[config.mk]
export PLATFORM = ihp-sg13g2
export DESIGN_NAME = rv32_fetch_queue
export DESIGN_NICKNAME = d
export VERILOG_FILES = /design/src/rtl/rv32_fetch_queue.sv
export SDC_FILE = /design/constraint.sdc
export NUM_CORES = 1
export LEC_CHECK = 0
export BUFFER_PORTS_ARGS = -buffer_cell sg13g2_buf_4
export CORE_UTILIZATION = 59
export DETAILED_ROUTE_END_ITERATION = 8
export MAX_ROUTING_LAYER = Metal4
export PLACE_DENSITY_LB_ADDON = 0.15
export SLEW_MARGIN = 20
export SYNTH_ARGS = -nofsm -noshare
export SYNTH_HDL_FRONTEND = slang
export SYNTH_SLANG_ARGS = --single-unit
[constraint.sdc]
create_clock -name clk_i -period 3.73 [get_ports clk_i]
set_input_delay 0.1865 -clock clk_i [delete_from_list [all_inputs] [get_ports clk_i]]
set_output_delay 0.1865 -clock clk_i [all_outputs]
set_load 0.01 [all_outputs]
[src/rtl/rv32_fetch_queue.sv]
// Decoupled RV32 fetch: in-order imem request/response with bounded in-flight requests and an instruction queue.
// Optional feature: define RV32_FETCH_BYPASS_EN to let a response load decode directly when the queue is empty.
module rv32_fetch_queue #(
  parameter int unsigned FIFO_DEPTH      = 4,
  parameter int unsigned MAX_OUTSTANDING = 2,
  parameter logic [31:0] RESET_PC        = 32'h0000_0000
) (
  input  logic                            clk_i,
  input  logic                            rst_i,
  input  logic                            pc_source_i,
  input  logic [31:0]                     pc_target_i,
  input  logic                            stall_f_i,
  input  logic                            stall_d_i,
  input  logic                            flush_d_i,
  output logic                            imem_req_o,
  output logic [31:0]                     imem_addr_o,
  input  logic                            imem_gnt_i,
  input  logic                            imem_rvalid_i,
  input  logic [31:0]                     imem_rdata_i,
  output logic [31:0]                     instr_o,
  output logic [31:0]                     pc_o,
  output logic [31:0]                     pc_next_o,
  output logic                            instr_valid_o,
  output logic [$clog2(FIFO_DEPTH+1)-1:0] fifo_count_o
);
  localparam int unsigned CW = $clog2(FIFO_DEPTH + 1);
  localparam int unsigned QW = $clog2(FIFO_DEPTH);
  localparam int unsigned OW = $clog2(MAX_OUTSTANDING + 1);
  localparam int unsigned TW = (MAX_OUTSTANDING > 1) ? $clog2(MAX_OUTSTANDING) : 1;

  logic          run_reg;
  logic [31:0]   pc_reg;
  logic [OW-1:0] outstanding_reg;
  logic [OW-1:0] discard_reg;
  logic [TW-1:0] trk_wr_reg;
  logic [TW-1:0] trk_rd_reg;
  logic [31:0]   trk_mem [MAX_OUTSTANDING];
  logic [QW-1:0] q_wr_reg;
  logic [QW-1:0] q_rd_reg;
  logic [CW-1:0] count_reg;
  logic [31:0]   q_pc_mem    [FIFO_DEPTH];
  logic [31:0]   q_instr_mem [FIFO_DEPTH];
  logic [31:0]   instr_reg;
  logic [31:0]   pc_d_reg;
  logic [31:0]   pc_next_reg;
  logic          valid_reg;

  logic [31:0] credit_used;
  logic [31:0] resp_pc;
  logic        grant;
  logic        keep;
  logic        dec_load;
  logic        pop;
  logic        push;
  logic        bypass;

  function automatic logic [TW-1:0] trk_inc(input logic [TW-1:0] p);
    return (32'(p) == MAX_OUTSTANDING - 1) ? '0 : p + TW'(1);
  endfunction

  // Credits cover both queued entries and requests whose responses will still land in the queue.
  assign credit_used = 32'(outstanding_reg) + 32'(count_reg);
  assign imem_req_o  = run_reg && !stall_f_i && !pc_source_i &&
                       (32'(outstanding_reg) < MAX_OUTSTANDING) &&
                       (credit_used < FIFO_DEPTH);
  assign imem_addr_o = pc_reg;
  assign grant       = imem_req_o && imem_gnt_i;
  assign resp_pc     = trk_mem[trk_rd_reg];
  assign keep        = imem_rvalid_i && (discard_reg == '0) && !pc_source_i;
  assign dec_load    = !flush_d_i && !stall_d_i && !pc_source_i;
  assign pop         = dec_load && (count_reg != '0);
`ifdef RV32_FETCH_BYPASS_EN
  assign bypass      = keep && dec_load && (count_reg == '0);
`else
  assign bypass      = 1'b0;
`endif
  assign push        = keep && !bypass;

  always_ff @(posedge clk_i or posedge rst_i) begin
    if (rst_i) begin
      run_reg         <= 1'b0;
      pc_reg          <= RESET_PC;
      outstanding_reg <= '0;
      discard_reg     <= '0;
      trk_wr_reg      <= '0;
      trk_rd_reg      <= '0;
      q_wr_reg        <= '0;
      q_rd_reg        <= '0;
      count_reg       <= '0;
      instr_reg       <= '0;
      pc_d_reg        <= '0;
      pc_next_reg     <= '0;
      valid_reg       <= 1'b0;
    end else begin
      run_reg <= 1'b1;
      if (pc_source_i)
        pc_reg <= pc_target_i;
      else if (grant)
        pc_reg <= pc_reg + 32'd4;

      if (grant)
        trk_wr_reg <= trk_inc(trk_wr_reg);
      if (imem_rvalid_i)
        trk_rd_reg <= trk_inc(trk_rd_reg);
      outstanding_reg <= outstanding_reg + OW'(grant) - OW'(imem_rvalid_i);

      // Everything still in flight after a redirect belongs to the old path.
      if (pc_source_i)
        discard_reg <= outstanding_reg - OW'(imem_rvalid_i);
      else if (imem_rvalid_i && (discard_reg != '0))
        discard_reg <= discard_reg - OW'(1);

      if (pc_source_i) begin
        q_wr_reg  <= '0;
        q_rd_reg  <= '0;
        count_reg <= '0;
      end else begin
        if (push)
          q_wr_reg <= q_wr_reg + QW'(1);
        if (pop)
          q_rd_reg <= q_rd_reg + QW'(1);
        count_reg <= count_reg + CW'(push) - CW'(pop);
      end

      if (flush_d_i || (!stall_d_i && pc_source_i)) begin
        instr_reg   <= '0;
        pc_d_reg    <= '0;
        pc_next_reg <= '0;
        valid_reg   <= 1'b0;
      end else if (!stall_d_i) begin
        if (count_reg != '0) begin
          instr_reg   <= q_instr_mem[q_rd_reg];
          pc_d_reg    <= q_pc_mem[q_rd_reg];
          pc_next_reg <= q_pc_mem[q_rd_reg] + 32'd4;
          valid_reg   <= 1'b1;
        end else if (bypass) begin
          instr_reg   <= imem_rdata_i;
          pc_d_reg    <= resp_pc;
          pc_next_reg <= resp_pc + 32'd4;
          valid_reg   <= 1'b1;
        end else begin
          instr_reg   <= '0;
          pc_d_reg    <= '0;
          pc_next_reg <= '0;
          valid_reg   <= 1'b0;
        end
      end
    end
  end

  // Storage arrays carry no reset so they map onto RAM.
  always_ff @(posedge clk_i) begin
    if (grant)
      trk_mem[trk_wr_reg] <= pc_reg;
    if (push) begin
      q_pc_mem[q_wr_reg]    <= resp_pc;
      q_instr_mem[q_wr_reg] <= imem_rdata_i;
    end
  end

  assign instr_o       = instr_reg;
  assign pc_o          = pc_d_reg;
  assign pc_next_o     = pc_next_reg;
  assign instr_valid_o = valid_reg;
  assign fifo_count_o  = count_reg;
endmodule

==> results.tsv, run 1 <==
stage	metric	value	unit
status	status	complete, but fails checks	
status	violated checks	max-fanout violations	
setup_path	Worst R2R Start	q_rd_reg[0]$_DFFE_PP0P_	
die	well tap count	0	
die	Initial Util	60.00	%
placement	GPL Wtd Cong	0.6816	
die	Core Area	62990	um2
drt	routed via count	14290	
power_and_ir_drop	static leakage	1382	nW
setup_path	Setup crit start kind	register	
die	Die ar.	82990	um2
drt	DRC	0	
die	Die X	288.1	um
sta	Slew @ Worst Pin	1.187	ns
setup_path	Worst EP required	3.99	ns
setup_path	Setup Crit Path Kind	reg -> reg	
drt	wire length per cell	28.66	um
clock_tree	clock-pin slew on the worst setup and hold paths	0.02	ns
die	DIE HEIGHT	288.1	um
clock_tree	CTS tree	built	
power_and_ir_drop	Pwr Density	339.6	nW/um2
synth	Post-Syn Area per Cell	21.78	um2
die	Top Ports	205	
sta	max-fanout violation count	1	
drt	Metal2 WL	35.92	mm
cells_and_area	layout cell share with drive strength beyond 1	12.18	%
sta	Final Hold Vio Count	0	
setup_path	Worst EP arrival	3.02	ns
sta	final setup skew	0.009700	ns
setup_path	family with the most delay on the worst path	buffers and inverters	
setup_path	largest fanout on the critical path	8	
cells_and_area	Largest regs	q_instr_mem x128, q_pc_mem x128, trk_mem x64	
synth	sequential share of the synthesized area	59.77	%
placement	placed cell area	42570	um2
sta	setup_tns	0	ns
clock_tree	CTS root buf	buf_8	
drt	post-route ant nets	0	
sta	fin crit share	74.00	%
cells_and_area	Final #Nets	2473	
synth	top_reg_cell synth	dfrbpq_1	
setup_path	CP dominant cell by count	buf_1	
global_routing	gr usage total	14.82	%
worst_hold_path	Hold WC Path Type	in -> reg	
clock_tree	Worst-Skew Late Latency	0.40	ns
cells_and_area	# diodes	0	
worst_hold_path	Hold Crit Start	pc_target_i[30]	
cells_and_area	design area	47310	um2
synth	Synth Instances	1735	
sta	Final min period	2.760	ns
setup_path	Worst Path Buf+Inv	3	
drt	Initial DRC Count	712	
sta	Finish-stage setup viols	0	
sta	RSZ-0062 raised after global routing	false	
synth	dominant cell type by area after synthesis	dfrbpq_1	
synth	synth unique cells	33	
clock_tree	CTS H-tree depth	4	
sta	Slew Limit Fails	0	
setup_path	Worst Setup SP	q_rd_reg[0]$_DFFE_PP0P_	
placement	post-DP HPWL	52.32	mm
setup_path	cells along the critical path	buf_1 -> buf_1 -> buf_1 -> mux4_1 -> nand4_1 -> nor4_2 -> nand4_1 -> xor2_1 -> o21ai_1	
clock_tree	cts bufs inserted	75	
clock_tree	CTS Buffer Depth	3	
global_routing	global-route wire length before repair	107.9	mm
setup_path	critical path's largest stage delay	0.38	ns
setup_path	CP max stage cell	buf_1	
synth	top post-synthesis cells by area	dfrbpq_1 (60%), mux2_1 (9.0%), mux4_1 (6.5%)	
power_and_ir_drop	worst vdd ir	7.235	mV
setup_path	Crit. End Element	register	
cells_and_area	Filler cells	2400	
run	Max Cap Violations	0	
synth	synth warn	1	
synth	most common cell in the synthesized netlist	dfrbpq_1	
synth	Synth Register Bits	461	
die	row cnt	66	
global_routing	largest net degree at the start of global routing	17	
global_routing	initial antenna violation count	0	
synth	Syn Std Cell Area	37790	um2
drt	Metal4 wire len	1.377	mm
drt	DRT Wirelength	68.96	mm
synth	Synth top area share	59.77	%
placement	I/O Buffers	204	
global_routing	total gr overflow	0	
cells_and_area	area grow syn2layout	25.18	%
global_routing	vias in the first global route	15380	
drt	Metal3 Wirelength	31.66	mm
drt	Vias/cell	5.938	
clock_tree	CTS Sinks	461	
drt	TritonRoute pass-1 iters	4	
sta	Worst slew margin	52.68	%
synth	synth cell count leaders	dfrbpq_1 (461), mux2_1 (187), nand2_1 (133), o21ai_1 (132), a21oi_1 (111)	
sta	Max Clk Rate	362.3	MHz
## per-stage QoR
stage	power, mW	setup WS [ns]	hold WS [ns]	utilization (%)	cells
after floorplan	10.71	0.9297	0.2622	-	2055
after global placement	11.28	1.170	0.2714	67.58	2259
after detailed placement	11.40	1.073	0.2771	67.58	2259
after CTS	16.10	1.004	0.005319	75.10	2406
after global routing	16.61	0.8506	0.02080	75.10	2406
final	16.07	0.9697	0.05037	75.10	2406
## tightest hold or removal path, cell delays in order
cell	delay [ns]
buf_4	0.06
nand2_1	0.04
o21ai_1	0.05
a21o_1	0.08
## per-layer routing
layer | vias up | global-route usage [%] | share of wire [%]
Metal1 | 7494 | - | -
Metal2 | 6558 | 25.72 | 52
Metal3 | 236 | 17.73 | 46
Metal4 | 0 | 0.2104 | 2.0
Metal5 | - | - | 0
## where the power goes
group	switching [mW]	internal (mW)
clock network	1.48	3.15
logic	1.13	1.21
registers	0.537	8.56
## final cells by class
type	instances	area, um2	area share, %
Sequential cell	461	22580	47.74
Multi-Input combinational cell	999	12880	27.22
Timing Repair Buffer	447	5318	11.24
Clock buffer	82	3676	7.771
Tie cell	321	2330	4.925
Inverter	96	522.5	1.105
## logic make-up after synthesis
kind of cell | share of synthesized area [%]
DFF | 59.77
and+or+nand+nor | 8.172
AOI/OAI and AO/OA | 8.577
buffers and inverters | 6.151
muxes | 15.43
xor gates and xnor gates | 1.882
other | 0.01921
## repair_timing
action                                 4_1_cts  5_1_grt
gates resized for setup                      0        0
setup endpoints to repair                    0        0
hold buffers                                65        0
endpoints found under the hold margin      161        0
setup buffers                                0        0
## layout by cell type, fill, tap and decap left out, types with 16 or more instances in the layout
cell type / n
tiehi: 321
xor2_1: 18
nand4_1: 21
buf_1: 176
dfrbpq_1: 461
a21oi_1: 111
xnor2_1: 31
mux4_1: 64
nor2b_1: 46
o21ai_1: 132
nand2_1: 133
mux2_1: 187
nand3_1: 22
a22oi_1: 87
inv_1: 96
dlygate4sd3_1: 65
nor3_1: 16
buf_4: 204
nor2_1: 85
buf_16: 80
## final timing paths
| path | slack, ns | end | cells past startpoint |
|---|---|---|---|
| min in group asynchronous | 0.30 | instr_o[10]$_DFFE_PP0P_ | 2 |
| worst max-delay path | 0.97 | pc_next_o[31]$_DFFE_PP0P_ | 9 |
| worst max register to register | 0.97 | pc_next_o[31]$_DFFE_PP0P_ | 9 |
| max in group asynchronous | 2.51 | imem_addr_o[26]$_DFFE_PP0P_ | 6 |
| worst min register to register | 0.28 | trk_mem[1][17]$_DFFE_PP_ | 2 |
| worst min-delay path | 0.05 | imem_addr_o[30]$_DFFE_PP0P_ | 4 |
(Power assumes the default switching activity.)
==> run 2, diff against run 1 <==
--- a/config.mk
+++ b/config.mk
@@ -6,7 +6,7 @@
 export NUM_CORES = 1
 export LEC_CHECK = 0
 export BUFFER_PORTS_ARGS = -buffer_cell sg13g2_buf_4
-export CORE_UTILIZATION = 59
+export CORE_UTILIZATION = 53
 export DETAILED_ROUTE_END_ITERATION = 8
 export MAX_ROUTING_LAYER = Metal4
 export PLACE_DENSITY_LB_ADDON = 0.15
==> constraint.sdc (replaced) <==
create_clock -name clk_i -period 2.3 [get_ports clk_i]
set_input_delay 0.115 -clock clk_i [delete_from_list [all_inputs] [get_ports clk_i]]
set_output_delay 0.115 -clock clk_i [all_outputs]
set_load 0.01 [all_outputs]
==> run 2 against run 1 <==
Against the previous run: critical endpoint is now pc_next_o[28]$_DFFE_PP0P_; largest power group unchanged; final area up 0.86%; critical path type unchanged; the run still ends with max-fanout violations unresolved; highest routed layer unchanged; utilization fell by 7.4 points; register-to-register slack got worse by 0.71 ns; non-clock buffer count rose by 27; worst setup slack lost 0.71 ns; sequential share of layout area down 0.41 points.
==> results.tsv, run 2 (synthesis results as in run 1) <==
stage	metric	value	unit	change
status	status	complete, but fails checks		
status	violated checks	max-fanout violations		
clock_tree	CTS Sinks	461		unchanged
drt	DRC	0		unchanged
setup_path	CP dominant cell by count	buf_8		
setup_path	Worst Path Buf+Inv	3		unchanged
die	Top Ports	205		unchanged
placement	GPL Wtd Cong	0.6497		-4.7%
drt	Initial DRC Count	634		-11%
placement	I/O Buffers	204		unchanged
sta	Worst slew margin	74.00	%	+21 points
global_routing	total gr overflow	0		unchanged
clock_tree	CTS tree	built		
sta	max-fanout violation count	1		unchanged
die	row cnt	70		+6.1%
clock_tree	clock-pin slew on the worst setup and hold paths	0.02	ns	about the same
die	Core Area	70490	um2	+12%
clock_tree	Resized Gates After CTS	0		unchanged
cells_and_area	fin cells	2433		+1.1%
setup_path	Worst EP required	2.57	ns	-1.42 ns
setup_path	critical path's largest stage delay	0.34	ns	-0.04 ns
power_and_ir_drop	worst vdd ir	5.663	mV	-22%
sta	final setup skew	0.007544	ns	-0.002156 ns
placement	pre-CTS WS	0.2862	ns	-0.7864 ns
placement	post-DP HPWL	54.18	mm	+3.6%
setup_path	cells along the critical path	buf_8 -> buf_8 -> buf_1 -> mux4_1 -> and4_1 -> nand4_1 -> nor3_1 -> xnor2_1 -> o21ai_1		
cells_and_area	Final #Nets	2500		+1.1%
setup_path	largest fanout on the critical path	8		unchanged
sta	hold slack	0.07153	ns	+0.02117 ns
drt	Vias/cell	5.848		-1.5%
cells_and_area	Largest regs	q_instr_mem x128, q_pc_mem x128, trk_mem x64		
global_routing	gr usage total	13.73	%	-1.1 points
global_routing	largest net degree at the start of global routing	17		unchanged
setup_path	Setup Crit Path Kind	reg -> reg		
worst_hold_path	Hold WC Path Type	in -> reg		
sta	Max Clk Rate	490.7	MHz	+35%
run	Max Cap Violations	0		unchanged
cells_and_area	layout cell share with drive strength beyond 1	12.95	%	+0.77 points
power_and_ir_drop	Clk pwr share	28.9	%	about the same
die	Die ar.	91220	um2	+9.9%
clock_tree	CTS root buf	buf_8		
sta	fin crit share	88.60	%	+15 points
sta	RSZ-0062 raised after global routing	false		
setup_path	end of the critical path	pc_next_o[28]$_DFFE_PP0P_		
power_and_ir_drop	combinational share of power	14.6	%	about the same
drt	DRT Wirelength	69.71	mm	+1.1%
global_routing	global-route wire length before repair	108.1	mm	+0.21%
power_and_ir_drop	Pwr Density	547.2	nW/um2	+61%
sta	Final min period	2.038	ns	-0.7225 ns
clock_tree	CTS Buffer Depth	3		unchanged
drt	routed via count	14230		-0.41%
sta	Slew @ Worst Pin	0.6519	ns	-0.5346 ns
die	Initial Util	53.61	%	-6.4 points
setup_path	Setup crit start kind	register		
die	Die X	302.0	um	+4.8%
setup_path	Critical Path Stages	9		unchanged
power_and_ir_drop	Seq pwr share	56.6	%	about the same
cells_and_area	commonest non-fill, non-tap cell in the layout	dfrbpq_1		
power_and_ir_drop	static leakage	1810	nW	+31%
setup_path	family with the most delay on the worst path	simple AND/OR/NAND/NOR gates		
global_routing	vias in the first global route	15290		-0.57%
clock_tree	cts bufs inserted	75		unchanged
sta	Finish-stage setup viols	0		unchanged
cells_and_area	commonest cells after routing, fill and taps aside	dfrbpq_1 (461), tiehi (321), buf_4 (210), mux2_1 (187), buf_1 (178)		
sta	Slew Limit Fails	0		unchanged
drt	TritonRoute pass-1 iters	5		+1
clock_tree	CTS H-tree depth	4		unchanged
setup_path	FF-to-FF path depth	9		unchanged
clock_tree	number of setup buffers added after CTS	0		unchanged
power_and_ir_drop	switching share of power	19.59	%	+0.027 points
global_routing	initial antenna violation count	0		unchanged
setup_path	Worst EP arrival	2.31	ns	-0.71 ns
clock_tree	Worst-Skew Late Latency	0.40	ns	about the same
die	well tap count	0		unchanged
placement	dpl cells	2282		+1.0%
clock_tree	CTS hold repair buffers	69		+6.2%
cells_and_area	area grow syn2layout	26.25	%	
cells_and_area	# diodes	0		unchanged
setup_path	Crit. End Element	register		
sta	setup_tns	0	ns	unchanged
power_and_ir_drop	internal power	20.99	mW	+62%
setup_path	Worst R2R Start	q_rd_reg[0]$_DFFE_PP0P_		
power_and_ir_drop	switching pwr	5.114	mW	+63%
drt	wire length per cell	28.65	um	about the same
setup_path	Register-to-Register Setup Slack	0.26	ns	-0.71 ns
setup_path	Worst Setup SP	q_rd_reg[0]$_DFFE_PP0P_		
setup_path	FF-to-FF End	pc_next_o[28]$_DFFE_PP0P_		
sta	Final Hold Vio Count	0		unchanged
die	DIE HEIGHT	302.0	um	+4.8%
setup_path	CP max stage cell	dfrbpq_1		
drt	post-route ant nets	0		unchanged
sta	final worst-path setup slack	0.2623	ns	-0.7075 ns
## run 2: cell types whose count changed in the layout (fill, tap and decap cells not counted)
| cell | delta |
|---|---|
| buf_1 | +2 |
| buf_2 | +8 |
| buf_4 | +6 |
| buf_8 | +7 |
| dlygate4sd3_1 | +4 |
| inv_1 | -1 |
| inv_2 | +1 |
## run 2: tightest hold or removal path: stages
cell and delay (ns):
buf_4 0.07, buf_1 0.14, nand2_1 0.06, o21ai_1 0.04
## run 2: area by class of cell
type	count	area, um2
sequential	461	22580
clock buffer	82	3676
timing repair buffer	474	5723
multi-input combinational	999	12880
tie	321	2330
inverter	96	524.4
fill	3073	22780
## run 2: how the worst min path moves through the flow
stage	startpoint	endpoint	cells after the start
2_1_floorplan	pc_target_i[2]	imem_addr_o[2]$_DFFE_PP0P_	2
5_1_grt	flush_d_i	fifo_count_o[2]$_DFF_PP0_	5
3_5_place_dp	trk_mem[1][23]$_DFFE_PP_	trk_mem[1][23]$_DFFE_PP_	2
3_3_place_gp	q_pc_mem[3][23]$_DFFE_PP_	q_pc_mem[3][23]$_DFFE_PP_	2
4_1_cts	pc_source_i	imem_addr_o[13]$_DFFE_PP0P_	4
6_report	pc_source_i	imem_addr_o[13]$_DFFE_PP0P_	4
## run 2: stage by stage
stage               power (mW)  cell area [um2]  utilization (%)
finish                   26.11            47710            67.69
global route             27.06            47710            67.69
CTS                      26.19            47710            67.69
detailed placement       18.56            42910            60.87
global placement         18.40            42910            60.87
floorplan                17.35            40110                -
## run 2: layer usage
layer	wire, um	global-route usage (%)
Metal2	36110	23.26
Metal3	32850	17.08
Metal4	746	0.02335
Metal5	0	-
## run 2: power groups by stage
stage / clock network, mW / logic, mW / registers (mW)
4_1_cts: 7.60 / 3.81 / 14.8
6_report: 7.54 / 3.80 / 14.8
2_1_floorplan: 0 / 2.90 / 14.4
5_1_grt: 7.90 / 4.21 / 15.0
3_3_place_gp: 0 / 3.58 / 14.8
3_5_place_dp: 0 / 3.70 / 14.9
==> run 3, diff against run 2 <==
--- a/config.mk
+++ b/config.mk
@@ -6,7 +6,9 @@
 export NUM_CORES = 1
 export LEC_CHECK = 0
 export BUFFER_PORTS_ARGS = -buffer_cell sg13g2_buf_4
-export CORE_UTILIZATION = 53
+export CELL_PAD_IN_SITES_DETAIL_PLACEMENT = 1
+export CELL_PAD_IN_SITES_GLOBAL_PLACEMENT = 2
+export CORE_UTILIZATION = 39
 export DETAILED_ROUTE_END_ITERATION = 8
 export MAX_ROUTING_LAYER = Metal4
 export PLACE_DENSITY_LB_ADDON = 0.15
==> run 3 against run 2 <==
Against the previous run: the run still ends with max-fanout violations unresolved; total power rose by 0.39%; routed wire length rose by 10%; final area barely moved; worst hold slack improved by 0.019 ns; global-route usage fell by 2.2 points; sequential power barely moved; die area rose by 31%; combinational power rose by 2%; via count fell by 0.52%; non-clock buffer count fell by 7; largest cell class unchanged; largest power group unchanged.
==> results.tsv, run 3 (synthesis results as in run 1) <==
stage	metric	value	unit	change
worst_hold_path	worst hold path depth	4		unchanged
worst_hold_path	Hold Crit Start	flush_d_i		
power_and_ir_drop	worst vdd ir	7.101	mV	+25%
drt	TritonRoute pass-1 iters	4		-1
setup_path	Worst R2R Start	q_rd_reg[0]$_DFFE_PP0P_		
run	Max Cap Violations	0		unchanged
placement	I/O Buffers	204		unchanged
cells_and_area	layout cell share with drive strength beyond 1	13.77	%	+0.82 points
die	Top Ports	205		unchanged
global_routing	largest net degree at the start of global routing	17		unchanged
setup_path	critical path's largest stage delay	0.39	ns	+0.05 ns
clock_tree	Worst-Skew Late Latency	0.34	ns	-0.06 ns
setup_path	Worst EP required	2.51	ns	-0.06 ns
sta	Slew Limit Fails	0		unchanged
setup_path	Setup Crit Path Kind	reg -> reg		
drt	wire length per cell	31.65	um	+10%
global_routing	gr usage total	11.55	%	-2.2 points
drt	Metal3 Wirelength	36.49	mm	+11%
sta	max-fanout violation count	1		unchanged
global_routing	total gr overflow	0		unchanged
cells_and_area	Core Util, Final	50.16	%	-18 points
die	Die ar.	119900	um2	+31%
sta	final setup skew	0.02091	ns	+0.01336 ns
sta	Slew @ Worst Pin	0.5209	ns	-0.1311 ns
sta	Final Hold Vio Count	0		unchanged
setup_path	Register-to-Register Setup Slack	0.32	ns	+0.06 ns
cells_and_area	area grow syn2layout	26.22	%	about the same
sta	Final min period	1.980	ns	-0.05767 ns
clock_tree	clock-pin slew on the worst setup and hold paths	0.02	ns	about the same
power_and_ir_drop	static leakage	3133	nW	+73%
drt	post-route ant nets	0		unchanged
die	Die X	346.3	um	+15%
setup_path	cells along the critical path	buf_2 -> mux4_1 -> and4_1 -> nand4_1 -> nor3_1 -> xnor2_1 -> o21ai_1		
sta	setup_tns	0	ns	unchanged
global_routing	vias in the first global route	16080		+5.2%
cells_and_area	commonest cells after routing, fill and taps aside	dfrbpq_1 (461), tiehi (321), buf_4 (208), mux2_1 (187), buf_1 (156)		
sta	hold slack	0.09021	ns	+0.01868 ns
die	row cnt	81		+16%
status	status	complete, but fails checks		
drt	Initial DRC Count	547		-14%
drt	DRT Wirelength	76.78	mm	+10%
setup_path	CP max stage cell	nand4_1		
clock_tree	CTS Buffer Depth	3		unchanged
worst_hold_path	Hold WC Path Type	in -> reg		
clock_tree	CTS H-tree depth	4		unchanged
drt	Vias/cell	5.835		-0.23%
setup_path	largest fanout on the critical path	8		unchanged
die	DIE HEIGHT	346.3	um	+15%
sta	Max Clk Rate	505.0	MHz	+2.9%
setup_path	Worst EP arrival	2.19	ns	-0.12 ns
drt	uppermost layer routed	Metal4		
drt	DRC	0		unchanged
status	violated checks	max-fanout violations		
clock_tree	CTS Sinks	461		unchanged
die	well tap count	0		unchanged
clock_tree	CTS tree	built		
cells_and_area	Final #Nets	2493		-0.28%
power_and_ir_drop	total chip power	26.21	mW	+0.39%
drt	Metal2 WL	39.63	mm	+9.7%
placement	post-DP HPWL	59.64	mm	+10%
clock_tree	Resized Gates After CTS	0		unchanged
clock_tree	CTS root buf	buf_16		
die	Core Area	95090	um2	+35%
clock_tree	number of setup buffers added after CTS	0		unchanged
setup_path	FF-to-FF path depth	7		-2
sta	fin crit share	86.09	%	-2.5 points
cells_and_area	# diodes	0		unchanged
setup_path	Setup crit start kind	register		
global_routing	initial antenna violation count	0		unchanged
sta	RSZ-0062 raised after global routing	false		
setup_path	FF-to-FF End	pc_next_o[26]$_DFFE_PP0P_		
cells_and_area	commonest non-fill, non-tap cell in the layout	dfrbpq_1		
setup_path	Crit. End Element	register		
placement	dpl cells	2279		-0.13%
worst_hold_path	worst hold endpoint	fifo_count_o[1]$_DFF_PP0_		
cells_and_area	fin cells	2426		-0.29%
drt	routed via count	14160		-0.52%
global_routing	global-route wire length before repair	117.9	mm	+9.1%
sta	Finish-stage setup viols	0		unchanged
power_and_ir_drop	Pwr Density	549.5	nW/um2	+0.41%
sta	Worst slew margin	79.23	%	+5.2 points
placement	GPL Wtd Cong	0.6455		-0.65%
cells_and_area	Largest regs	q_instr_mem x128, q_pc_mem x128, trk_mem x64		
clock_tree	cts bufs inserted	75		unchanged
drt	Metal4 wire len	658	um	-12%
die	Initial Util	39.74	%	-14 points
run 3: final cells by class:
cell class                 count  area [um2]
sequential                   461       22580
clock buffer                  82        3698
fill                        5793       47390
multi-input combinational    999       12880
tie                          321        2330
timing repair buffer         467        5688
inverter                      96       524.4
run 3: critical path, delay by kind of cell, from the launching register on:
family | cells | cell delay [ns]
simple gates | 3 | 0.86
flops | 1 | 0.34
mux | 1 | 0.26
buf+inv | 1 | 0.22
xor+xnor | 1 | 0.13
compound gates | 1 | 0.07
run 3: metrics by stage:
step	cell area [um2]	setup slack, ns
final	47700	0.3200
after detailed placement	42940	0.2965
after CTS	47700	0.3333
after global routing	47700	0.2082
after floorplan	40110	0.7390
after global placement	42940	0.3671
run 3: worst max-delay path by stage:
stage                                 start                         to  depth (start not counted)
detailed placement  q_rd_reg[0]$_DFFE_PP0P_  pc_next_o[26]$_DFFE_PP0P_                          7
floorplan           q_rd_reg[0]$_DFFE_PP0P_  pc_next_o[22]$_DFFE_PP0P_                         11
finish              q_rd_reg[0]$_DFFE_PP0P_  pc_next_o[26]$_DFFE_PP0P_                          7
CTS                 q_rd_reg[0]$_DFFE_PP0P_  pc_next_o[26]$_DFFE_PP0P_                          7
global route        q_rd_reg[0]$_DFFE_PP0P_  pc_next_o[19]$_DFFE_PP0P_                          7
global placement    q_rd_reg[0]$_DFFE_PP0P_  pc_next_o[21]$_DFFE_PP0P_                          7
run 3: what timing repair did:
action                                 4_1_cts  5_1_grt
endpoints found under the hold margin      161        0
hold buffers                                65        0
setup endpoints to repair                    0        0
run 3: routing by layer:
| metal | global-route usage, % | vias up |
|---|---|---|
| Metal5 | - | - |
| Metal1 | - | 7554 |
| Metal4 | 0 | 0 |
| Metal2 | 19.38 | 6522 |
| Metal3 | 14.50 | 79 |
run 3: power by group:
group	internal (mW)	switching [mW]
Combinational	2.01	1.86
Sequential	13.9	0.834
Clock	5.14	2.49
Total	21.0	5.18
